$ cat config.mk
export PLATFORM = asap7
export DESIGN_NAME = popcount_scheduler
export DESIGN_NICKNAME = d
export VERILOG_FILES = /design/src/rtl/popcount_sched_pkg.sv /design/src/rtl/popcount32_pipe.sv /design/src/rtl/popcount_scheduler.sv
export SDC_FILE = /design/constraint.sdc
export NUM_CORES = 1
export LEC_CHECK = 0
export BUFFER_PORTS_ARGS = -buffer_cell BUFx2_ASAP7_75t_R
export CORE_ASPECT_RATIO = 0.8
export CORE_MARGIN = 1
export CORE_UTILIZATION = 62
export CORNER = BC
export CTS_CLUSTER_SIZE = 30
export DETAILED_ROUTE_END_ITERATION = 7
export GPL_TIMING_DRIVEN = 1
export PLACE_DENSITY = 0.87
export SLEW_MARGIN = 20
export SYNTH_ARGS = -nofsm -noshare
export SYNTH_HDL_FRONTEND = slang
export SYNTH_SLANG_ARGS = --single-unit
$ cat constraint.sdc
# times in ps, capacitances in fF
create_clock -name clk -period 1965 [get_ports clk]
set_input_delay 0 -clock clk [delete_from_list [all_inputs] [get_ports clk]]
set_output_delay 0 -clock clk [all_outputs]
set_load 0.5 [all_outputs]
$ cat src/rtl/popcount_sched_pkg.sv
// Shared types and helpers for the popcount scheduler.
// Result entries are sized for the widest legal configuration.
package popcount_sched_pkg;

    localparam int WORD_W    = 32;
    localparam int CNT_W     = 6;
    localparam int ID_MAX_W  = 3;
    localparam int ACC_MAX_W = 32;

    typedef enum logic {
        IDLE,
        LOCKED
    } state_t;

    typedef struct packed {
        logic [ID_MAX_W-1:0]  id;
        logic [ACC_MAX_W-1:0] count;
    } result_t;

    function automatic logic [CNT_W-1:0] popcount32(input logic [WORD_W-1:0] w);
        logic [CNT_W-1:0] n;
        n = '0;
        for (int i = 0; i < WORD_W; i++) begin
            n = n + CNT_W'(w[i]);
        end
        return n;
    endfunction

endpackage

$ cat src/rtl/popcount32_pipe.sv
// Fixed-latency 32-bit popcount with a {valid, last, id} sideband
// delayed alongside the count.
module popcount32_pipe
    import popcount_sched_pkg::*;
#(
    parameter int LATENCY = 9,
    parameter int ID_W    = 2
) (
    input  logic              clk,
    input  logic              rst,
    input  logic              in_valid,
    input  logic              in_last,
    input  logic [ID_W-1:0]   in_id,
    input  logic [WORD_W-1:0] in_data,
    output logic              out_valid,
    output logic              out_last,
    output logic [ID_W-1:0]   out_id,
    output logic [CNT_W-1:0]  out_cnt
);

    logic [LATENCY-1:0] vld;
    logic [LATENCY-1:0] lst;
    logic [ID_W-1:0]    ids [LATENCY];
    logic [CNT_W-1:0]   cnt [LATENCY];

    // Only the valid bits need reset; payload follows valid.
    always_ff @(posedge clk or posedge rst) begin
        if (rst) begin
            vld <= '0;
        end else begin
            vld[0] <= in_valid;
            for (int s = 1; s < LATENCY; s++) begin
                vld[s] <= vld[s-1];
            end
        end
    end

    always_ff @(posedge clk) begin
        lst[0] <= in_last;
        ids[0] <= in_id;
        cnt[0] <= popcount32(in_data);
        for (int s = 1; s < LATENCY; s++) begin
            lst[s] <= lst[s-1];
            ids[s] <= ids[s-1];
            cnt[s] <= cnt[s-1];
        end
    end

    assign out_valid = vld[LATENCY-1];
    assign out_last  = lst[LATENCY-1];
    assign out_id    = ids[LATENCY-1];
    assign out_cnt   = cnt[LATENCY-1];

endmodule

$ cat src/rtl/popcount_scheduler.sv
// Arbitrates packets from several requesters onto one popcount pipeline
// and returns a saturated bit-count per packet through a result FIFO.
module popcount_scheduler
    import popcount_sched_pkg::*;
#(
    parameter int NUM_REQ   = 4,
    parameter int LATENCY   = 9,
    parameter int ACC_W     = 16,
    parameter int RES_DEPTH = 4
) (
    input  logic                       clk,
    input  logic                       rst,
    input  logic [NUM_REQ-1:0]         req_valid,
    input  logic [NUM_REQ*WORD_W-1:0]  req_data,
    input  logic [NUM_REQ-1:0]         req_last,
    output logic [NUM_REQ-1:0]         req_ready,
    output logic                       res_valid,
    input  logic                       res_ready,
    output logic [$clog2(NUM_REQ)-1:0] res_id,
    output logic [ACC_W-1:0]           res_count
);

    localparam int ID_W   = $clog2(NUM_REQ);
    localparam int PTR_W  = $clog2(RES_DEPTH);
    localparam int PEND_W = PTR_W + 1;

    state_t          state;
    state_t          state_nxt;
    logic [ID_W-1:0] grant_id;
    logic [ID_W-1:0] grant_nxt;
    logic [ID_W-1:0] rr_ptr;
    logic [ID_W-1:0] rr_nxt;
    logic [ID_W-1:0] sel;
    logic            sel_found;
    logic            take;
    logic            word_last;
    logic [WORD_W-1:0] word;

    logic [PEND_W-1:0] lif;
    logic [PEND_W-1:0] fifo_cnt;
    logic [PEND_W:0]   pending;
    logic              credit_ok;

    logic              out_valid;
    logic              out_last;
    logic [ID_W-1:0]   out_id;
    logic [CNT_W-1:0]  out_cnt;

    logic [ACC_W-1:0]  acc;
    logic [ACC_W:0]    sum;
    logic [ACC_W-1:0]  acc_sat;

    result_t           mem [RES_DEPTH];
    result_t           head;
    result_t           push_res;
    logic [PTR_W:0]    wr_ptr;
    logic [PTR_W:0]    rd_ptr;
    logic              push;
    logic              pop;
    logic              head_unused;

    function automatic logic [ID_W-1:0] next_id(input logic [ID_W-1:0] id);
        return (int'(id) == NUM_REQ - 1) ? '0 : id + 1'b1;
    endfunction

    // Pending results bound both in-flight last words and FIFO occupancy.
    assign pending   = (PEND_W+1)'(lif) + (PEND_W+1)'(fifo_cnt);
    assign credit_ok = pending < (PEND_W+1)'(RES_DEPTH);

    always_comb begin
        int idx;
        idx       = 0;
        sel       = grant_id;
        sel_found = 1'b0;
        if (state == LOCKED) begin
            sel_found = req_valid[grant_id];
        end else begin
            for (int k = 0; k < NUM_REQ; k++) begin
                idx = (int'(rr_ptr) + k) % NUM_REQ;
                if (!sel_found && req_valid[idx]) begin
                    sel_found = 1'b1;
                    sel       = ID_W'(idx);
                end
            end
        end
    end

    assign word_last = req_last[sel];
    assign word      = req_data[int'(sel)*WORD_W +: WORD_W];
    assign take      = !rst && sel_found && (!word_last || credit_ok);

    always_comb begin
        req_ready = '0;
        if (take) begin
            req_ready[sel] = 1'b1;
        end
    end

    always_comb begin
        state_nxt = state;
        grant_nxt = grant_id;
        rr_nxt    = rr_ptr;
        if (take) begin
            if (word_last) begin
                state_nxt = IDLE;
                rr_nxt    = next_id(sel);
            end else begin
                state_nxt = LOCKED;
                grant_nxt = sel;
            end
        end
    end

    always_ff @(posedge clk or posedge rst) begin
        if (rst) begin
            state    <= IDLE;
            grant_id <= '0;
            rr_ptr   <= '0;
        end else begin
            state    <= state_nxt;
            grant_id <= grant_nxt;
            rr_ptr   <= rr_nxt;
        end
    end

    popcount32_pipe #(
        .LATENCY (LATENCY),
        .ID_W    (ID_W)
    ) u_pipe (
        .clk       (clk),
        .rst       (rst),
        .in_valid  (take),
        .in_last   (word_last),
        .in_id     (sel),
        .in_data   (word),
        .out_valid (out_valid),
        .out_last  (out_last),
        .out_id    (out_id),
        .out_cnt   (out_cnt)
    );

    always_ff @(posedge clk or posedge rst) begin
        if (rst) begin
            lif <= '0;
        end else begin
            lif <= lif + PEND_W'(take && word_last) - PEND_W'(push);
        end
    end

    assign sum     = {1'b0, acc} + (ACC_W+1)'(out_cnt);
    assign acc_sat = sum[ACC_W] ? '1 : sum[ACC_W-1:0];

    always_ff @(posedge clk or posedge rst) begin
        if (rst) begin
            acc <= '0;
        end else if (out_valid) begin
            acc <= out_last ? '0 : acc_sat;
        end
    end

    assign push           = out_valid && out_last;
    assign pop            = res_valid && res_ready;
    assign fifo_cnt       = wr_ptr - rd_ptr;
    assign push_res.id    = ID_MAX_W'(out_id);
    assign push_res.count = ACC_MAX_W'(acc_sat);

    always_ff @(posedge clk or posedge rst) begin
        if (rst) begin
            wr_ptr <= '0;
            rd_ptr <= '0;
        end else begin
            if (push) wr_ptr <= wr_ptr + 1'b1;
            if (pop)  rd_ptr <= rd_ptr + 1'b1;
        end
    end

    always_ff @(posedge clk) begin
        if (push) begin
            mem[wr_ptr[PTR_W-1:0]] <= push_res;
        end
    end

    assign head        = mem[rd_ptr[PTR_W-1:0]];
    assign head_unused = ^{head.id, head.count};
    assign res_valid   = fifo_cnt != '0;
    assign res_id      = res_valid ? head.id[ID_W-1:0] : '0;
    assign res_count   = res_valid ? head.count[ACC_W-1:0] : '0;

endmodule

# Yosys cells after proc, flatten, opt, wreduce, memory -nomap -nowiden
# Memory sizes are Yosys's and may differ from the RTL's.
# Cells that the tools add are included.
# W data, S select, Z words.
# word_totals
n_memories,3
in_bits,139
output_inout_bits,23
mem_bits_rw,144
wordCells,128
reg_bits,48
# classes
n_addsub,42
n_shift,1
n_bitwise,4
reduce_logical,21
order_cmp,8
mux,39
eq_ne,1
# mem_list
memory,depth,width,read_ports,rd_ports_with_merged_regs,write_ports,line,text
mem,4,18,1,0,1,popcount_scheduler.sv:53,result_t mem [RES_DEPTH];
u_pipe.cnt,9,6,9,0,9,popcount32_pipe.sv:24,logic [CNT_W-1:0] cnt [LATENCY];
u_pipe.ids,9,2,9,0,9,popcount32_pipe.sv:23,logic [ID_W-1:0] ids [LATENCY];
# op_table
op,count
$add A6 B1 Y6,30
$shiftx A128 B8 Y32,1
$mux W16,3
$mux W1,21
$add A16 B6 Y17,1
$mux W2,7
$bmux W1 S2,6
$lt A3 B4 Y1 const B,3
$logic_and A1 B1 Y1,9
$lt A2 B3 Y1 const B,3
$add A3 B1 Y3 const B,2
$reduce_or A2 Y1,3
$logic_not A1 Y1,5
$add A2 B1 Y2 const B,2
$add A2 B2 Y2 const B,2
$add A3 B3 Y4,1
$lt A4 B3 Y1 const B,1
$mux W4,1
$reduce_and A2 Y1,2
$add A3 B1 Y3,1
$and A1 B1 Y1 const A,3
$reduce_bool A3 Y1,1
$sub A3 B1 Y3,1
$sub A3 B3 Y3,1
6 further kinds,6

# Logic depth before layout (Yosys ltp)
# Gate-level depths: netlist (run 1).
# logic_depth
depth_word,49
ltp_mapped,30

# By module
# Synthesis (run 1) repeated with hierarchy kept, for this count alone.
# unflattened
cells_unflattened,1082
area_unflattened_um2,138.874
# by_module_without_submodules
mod,seq_area_each_um2,cells_per_inst,area_per_inst_um2,n_inst
popcount_scheduler,32.368,810,97.948,1
popcount32_pipe,27.031,272,40.926,1

# Worst setup path before layout (run 1)
# No wires, ideal clock.
# synth_path
path_type,flip-flop to flip-flop
from,register rr_ptr[0]
to,memory u_pipe.cnt[0][3]
stages_incl_launch_ff,31
required_ps,1949.9
path_slack_ps,1207.5
arrival_ps,742.4
cell_sequence,DFFASRHQNx1 BUFx3 NAND2x1 OA211x2 OR2x2 AO32x1 AOI221x1 INVx3 BUFx6f BUFx2 AO21x1 AND2x2 AO21x1 FAx1 INVx1 FAx1 FAx1 INVx1 FAx1 INVx1 FAx1 INVx1 FAx1 INVx1 FAx1 FAx1 INVx1 FAx1 XNOR2x2 XNOR2x2 XNOR2x2
# synth_rtl
element,line,text
start: declaration,popcount_scheduler.sv:31,logic [ID_W-1:0] rr_ptr;
start signal: assignment,popcount_scheduler.sv:122,rr_ptr <= rr_nxt;
end: declaration,popcount32_pipe.sv:24,

==> results of run 1 <==
metal layers:
layer / GRT usage, % / part of all wire [%]
M2: 22.85 / 35
M3: 19.49 / 47
M4: 6.283 / 16
M5: 2.285 / 2.1
M6: 0 / 0
M7: 0 / 0
area by class of cell:
class / count / area (sq um)
well taps: 98 / 2.858
tie cells: 39 / 1.706
repair buffers: 199 / 15.57
clock inverters: 12 / 2.420
fillers: 1015 / 60.43
flip-flops and latches: 192 / 59.40
multi-input cells: 619 / 65.74
clock buffers: 20 / 4.112
inverters: 210 / 9.229
logic make-up (layout without fill, tap and decap cells):
group                    count (synthesis)  after routing  synth area share (%)
XOR/XNOR                                27             27                 3.103
adder cells (fa/ha/maj)                 35             35                 4.859
other                                    1             39               0.03135
AND/OR/NAND/NOR                        272            272                 17.30
flip-flops                             192            192                 42.57
AO/OA/AOI/OAI                          285            285                 21.85
buffers and inverters                  276            441                 10.28
worst paths after layout:
check	end	slack, ps	cells past startpoint
hold reg to reg	u_pipe.cnt[2][3]	25	1
setup reg to reg	u_pipe.cnt[0][3]	1026	28
hold / removal	u_pipe.cnt[0][0]	1	7
max in group asynchronous	acc[0]	1902	8
min in group asynchronous	acc[2]	11	7
setup / recovery	u_pipe.cnt[0][3]	1026	28
worst max-delay path: cells and delay by family, from the launching register on:
kind            cells  cell delay, ps
compound gates      3             107
xor+xnor            4              98
fa+ha+maj           9             324
buf+inv             8             225
flops               1              71
simple gates        4              90
metrics by stage:
stage	hold WS [ps]	utilization, %	std cells	setup slack [ps]
3_5_place_dp	19.32	68.44	1324	1022
2_1_floorplan	2.119	-	1126	1208
4_1_cts	0.1661	72.21	1381	1023
6_report	1.468	72.71	1389	1026
5_1_grt	2.027	72.71	1389	987.7
3_3_place_gp	18.80	68.15	1322	1031
flip-flops by register name, summed over array words and instances (netlist names):
signal	flops
acc	16
u_pipe.lst	9
u_pipe.vld	9
u_pipe.cnt	54
wr_ptr	3
grant_id	2
u_pipe.ids	18
rd_ptr	3
lif	3
mem	72
state	1
rr_ptr	2
placed cells by master (no fill, tap or decap), types with 3 or more instances in the layout:
cell type	count
INVx1	208
BUFx2	191
NAND2x1	161
DFFHQNx1	153
OA21x2	98
OA211x2	70
AO21x1	63
AND2x2	51
DFFASRHQNx1	39
TIEHIx1	39
FAx1	30
AOI21x1	26
XNOR2x2	19
OR2x2	18
AO22x1	17
BUFx10	17
OR3x1	16
XOR2x2	8
AND3x1	8
NOR2x1	7
OR4x1	6
MAJx2	5
OAI21x1	4
AO32x1	3
BUFx12	3
CKINVDCx6p67	3
BUFx3	3
==> results.yml, run 1 <==
run_status:
  status: "complete, no violations"
drt:
  wl_per_cell_um: 1.742
  via_count: 9262
  wl_m3_um: 1132
  wl_m4_um: 384
  wl_m2_um: 850
  vias_per_cell: 6.668
  routed_wirelength_um: 2419
  drtIter0Drc: 262
  drc: 0
  ant_nets: 0
  firstDrtPassIters: 3
synth:
  ys_ff_latch: 192
  synth_top_area_share_pct: 31.97
  netlist_top_cells_count: "INVx1 (208), NAND2x1 (161), DFFHQNx1 (153), OA21x2 (98), OA211x2 (70)"
  ys_warn_count: 3
  ys_seq_area_share_pct: 42.57
  synthCells: 1088
  ys_async_sr_fraction_pct: 20.31
  yosysMostFrequentCell: "INVx1"
  synth.avg_cell_area_sq_um: 0.1282
  synth_top_cell_by_area: "DFFHQNx1"
  synth_area_leaders: "DFFHQNx1 (32%), DFFASRHQNx1 (11%), NAND2x1 (10%)"
  synth_area_sq_um: 139.5
  synthFlopType: "DFFHQNx1"
  synth.distinct_cells: 35
clock_network:
  htreeDepth: 4
  cts.clk_slew.worst_paths_ps: 17
  ctsResizeCount: 0
  cts_setup_buffers: 0
  cts_tree: "built"
  clockBufferDepth: 2
  cts-hold-fix-buffers: 25
  clk_latency_ps: 65
  cts_buffers: 17
  cts_sinks: 192
  root_buffer: "BUFx4"
worst_setup_path:
  critPathArrivalTime_ps: 993
  worst_setup_path_end_kind: "register"
  crit_path_frequent_cell: "FAx1"
  path_class: "reg -> reg"
  cp-start-kind: "register"
  startpoint: "rr_ptr[0]"
  worstPathRequired_ps: 2019
  reg2reg_from: "rr_ptr[0]"
  slowest_delay_ps: 94
  slowest_stage: "INVx1"
  path_max_fanout: 39
layout:
  final_area_sq_um: 161.0
  nets: 1447
  area_growth_syn_to_layout_pct: 15.41
  drive_gt1_share_pct: 39.04
  antenna_cells: 0
sta:
  fin_crit_ps: 938.8
  clock_skew_ps: 5.931
  setup_viol: 0
  rsz0062_at_grt: "false"
  hold_viol_final: 0
  fmax_mhz: 1065
  tightest_slew_ps: 244.4
  timing.final.crit_share_pct: 47.78
  relSlewSlack_pct: 23.63
  setup_tns_ps: 0
  drv_slew: 0
floorplan:
  dieArea_sq_um: 289.4
  die-width_um: 18.77
  die_h_um: 15.42
  core_area_sq_um: 221.5
  row_count: 49
  pin_count: 162
  start_util_pct: 63.00
global_route:
  grt_max_degree: 76
  grt_first_pass_wirelength_um: 3935
  grt.total_usage_pct: 10.32
  globalRouteOverflowTotal: 0
  grt_pass1_vias: 8652
placement:
  portBuffers: 161
  placed_area_sq_um: 151.6
  dp_hpwl_um: 1687
  routabilityCongestion: 0.5775
job:
  max_cap_violations: 0
worst_hold_path:
  hp-start: "req_data[103]"
  hp-class: "in -> reg"
Power of run 1 is left out: the tool's default activity adds up to more than one toggle a clock period on the data nets, which glitch-free logic cannot reach.
==> run 2, diff against run 1 <==
- ABC_AREA: unset -> 1
- CORE_UTILIZATION: 62 -> 52
- PLACE_DENSITY: 0.87 -> 0.78
- clock period: 1965 -> 830 ps (I/O delays scaled with it)
==> results.yml, run 2 <==
worst_setup_path:
  r2r_end: "u_pipe.cnt[0][5]"
  critPathArrivalTime_ps: 851
  path_max_fanout: 30
  reg2reg_from: "rr_ptr[0]"
  slowest_stage: "FAx1"
  startpoint: "rr_ptr[0]"
  worstPathRequired_ps: 886
  worstSetupEndpoint: "u_pipe.cnt[0][5]"
  path_class: "reg -> reg"
  slowest_delay_ps: 56
  crit_path_frequent_cell: "FAx1"
  worst_setup_path_end_kind: "register"
  cp-start-kind: "register"
  r2r_cells: 31
  reg2reg_slack_ps: 34
drt:
  wl_per_cell_um: 1.847
  ant_nets: 0
  drc: 0
  firstDrtPassIters: 4
  vias_per_cell: 6.575
  routed_wirelength_um: 2423
  via_count: 8627
  drtIter0Drc: 169
sta:
  relSlewSlack_pct: 31.40
  tightest_slew_ps: 219.5
  drv_slew: 0
  hold_viol_final: 0
  clock_skew_ps: 5.742
  fmax_mhz: 1257
  rsz0062_at_grt: "false"
  setup_tns_ps: 0
  timing.final.ws_setup_ps: 34.31
  setup_viol: 0
  timing.final.crit_share_pct: 95.87
  fin_crit_ps: 795.7
global_route:
  grt_max_degree: 40
  grt_pass1_vias: 8260
  grt.total_usage_pct: 9.171
  globalRouteOverflowTotal: 0
  grt_first_pass_wirelength_um: 3907
clock_network:
  cts_buffers: 17
  root_buffer: "BUFx4"
  cts_sinks: 192
  clk_latency_ps: 65
  cts.clk_slew.worst_paths_ps: 15
  clockBufferDepth: 2
  htreeDepth: 4
  cts_tree: "built"
floorplan:
  core_area_sq_um: 257.3
  die_h_um: 16.41
  pin_count: 162
  dieArea_sq_um: 328.6
  die-width_um: 20.02
  start_util_pct: 52.48
  row_count: 53
synth:
  synth_top_cell_by_area: "DFFHQNx1"
  synth.avg_cell_area_sq_um: 0.1382
  synth_area_sq_um: 135.0
  netlist_top_cells_count: "INVx1 (183), DFFHQNx1 (153), AO21x1 (118), NOR2x1 (113), AOI21x1 (49)"
  yosysMostFrequentCell: "INVx1"
  synth_top_area_share_pct: 33.04
  ys_seq_area_share_pct: 43.99
  synth.distinct_cells: 37
  ys_async_sr_fraction_pct: 20.31
  ys_warn_count: 3
  ys_ff_latch: 192
  synth_area_leaders: "DFFHQNx1 (33%), DFFASRHQNx1 (11%), AO21x1 (7.6%)"
  synthFlopType: "DFFHQNx1"
  synthCells: 977
placement:
  place_inst: 1240
  dp_hpwl_um: 1796
  routabilityCongestion: 0.5979
  portBuffers: 161
  pre_cts_ws_ps: 19.66
layout:
  utilization_pct: 61.54
  final_cell_mix: "BUFx2 (195), INVx1 (184), DFFHQNx1 (153)"
  antenna_cells: 0
  final_common_cell: "BUFx2"
  largest_register_ffs: 72
  nets: 1362
  drive_gt1_share_pct: 27.61
  area_growth_syn_to_layout_pct: 17.26
  fin_cells: 1312
worst_hold_path:
  hp-class: "in -> reg"
job:
  max_cap_violations: 0
run_status:
  status: "complete, no violations"
run 2: cell count changes after synthesis, sizes merged, moves of 31 or more:
cell | previous run | this run
NOR2 | 7 | 123
AO22 | 17 | 48
OA21 | 98 | 38
OA211 | 70 | 1
AND2 | 51 | 9
NAND2 | 161 | 30
AO21 | 63 | 118
run 2: layout make-up:
type	instances	area, sq um
Inverter	187	8.340
Clock inverter	8	1.545
Tie cell	39	1.706
Multi-Input combinational cell	552	63.80
Sequential cell	192	59.40
Tap cell	106	3.091
Clock buffer	24	5.220
Fill cell	1259	98.97
Timing Repair Buffer	204	15.25
run 2: worst max-delay path: cells and delay by family (launching register included):
family | cells | cell delay (ps)
buffers and inverters | 10 | 187
adder cells (fa/ha/maj) | 9 | 330
AO/OA/AOI/OAI | 4 | 87
AND/OR/NAND/NOR | 8 | 133
flip-flops | 1 | 39
run 2: routing by layer:
| metal | part of all wire [%] | wire, um | up-vias | GRT usage (%) |
|---|---|---|---|---|
| M1 | - | - | 3483 | - |
| M2 | 38 | 922 | 4641 | 19.85 |
| M3 | 47 | 1136 | 467 | 18.17 |
| M4 | 14 | 333 | 36 | 5.305 |
| M5 | 1.2 | 30 | 0 | 1.610 |
| M6 | 0 | 0 | 0 | 0 |
| M7 | 0 | 0 | - | 0 |
run 2: per-stage QoR:
stage | hold slack [ps] | area [sq um]
after floorplan | 12.28 | 136.7
final | 4.462 | 158.4
after global placement | 27.71 | 148.3
after CTS | 2.406 | 157.2
after detailed placement | 28.38 | 148.3
after global routing | 2.411 | 158.4
run 2: cell families after synthesis:
group | after synthesis | share of synthesized area [%]
AO/OA/AOI/OAI | 309 | 26.19
XOR/XNOR | 25 | 3.002
adder cells (fa/ha/maj) | 31 | 4.632
buffers and inverters | 234 | 8.907
flip-flops | 192 | 43.99
other | 1 | 0.03239
AND/OR/NAND/NOR | 185 | 13.25
run 2: how the worst min path moves through the flow:
| stage | end | start | cells past startpoint | slack, ps |
|---|---|---|---|---|
| floorplan | u_pipe.cnt[0][0] | req_data[99] | 2 | 12 |
| global placement | u_pipe.cnt[0][0] | req_data[99] | 3 | 28 |
| detailed placement | u_pipe.lst[7] | u_pipe.lst[6] | 1 | 28 |
| CTS | state | rst | 6 | 2 |
| global route | u_pipe.lst[0] | req_last[3] | 6 | 2 |
| finish | u_pipe.lst[0] | req_last[3] | 6 | 4 |
run 2: repair_timing:
item | CTS | global route
endpoints found under the setup margin | 0 | 4
setup buffers | 0 | 3
hold endpoints to repair | 13 | 23
resized for setup | 0 | 1
hold buffers | 29 | 4
Power of run 2 is left out for the same reason.
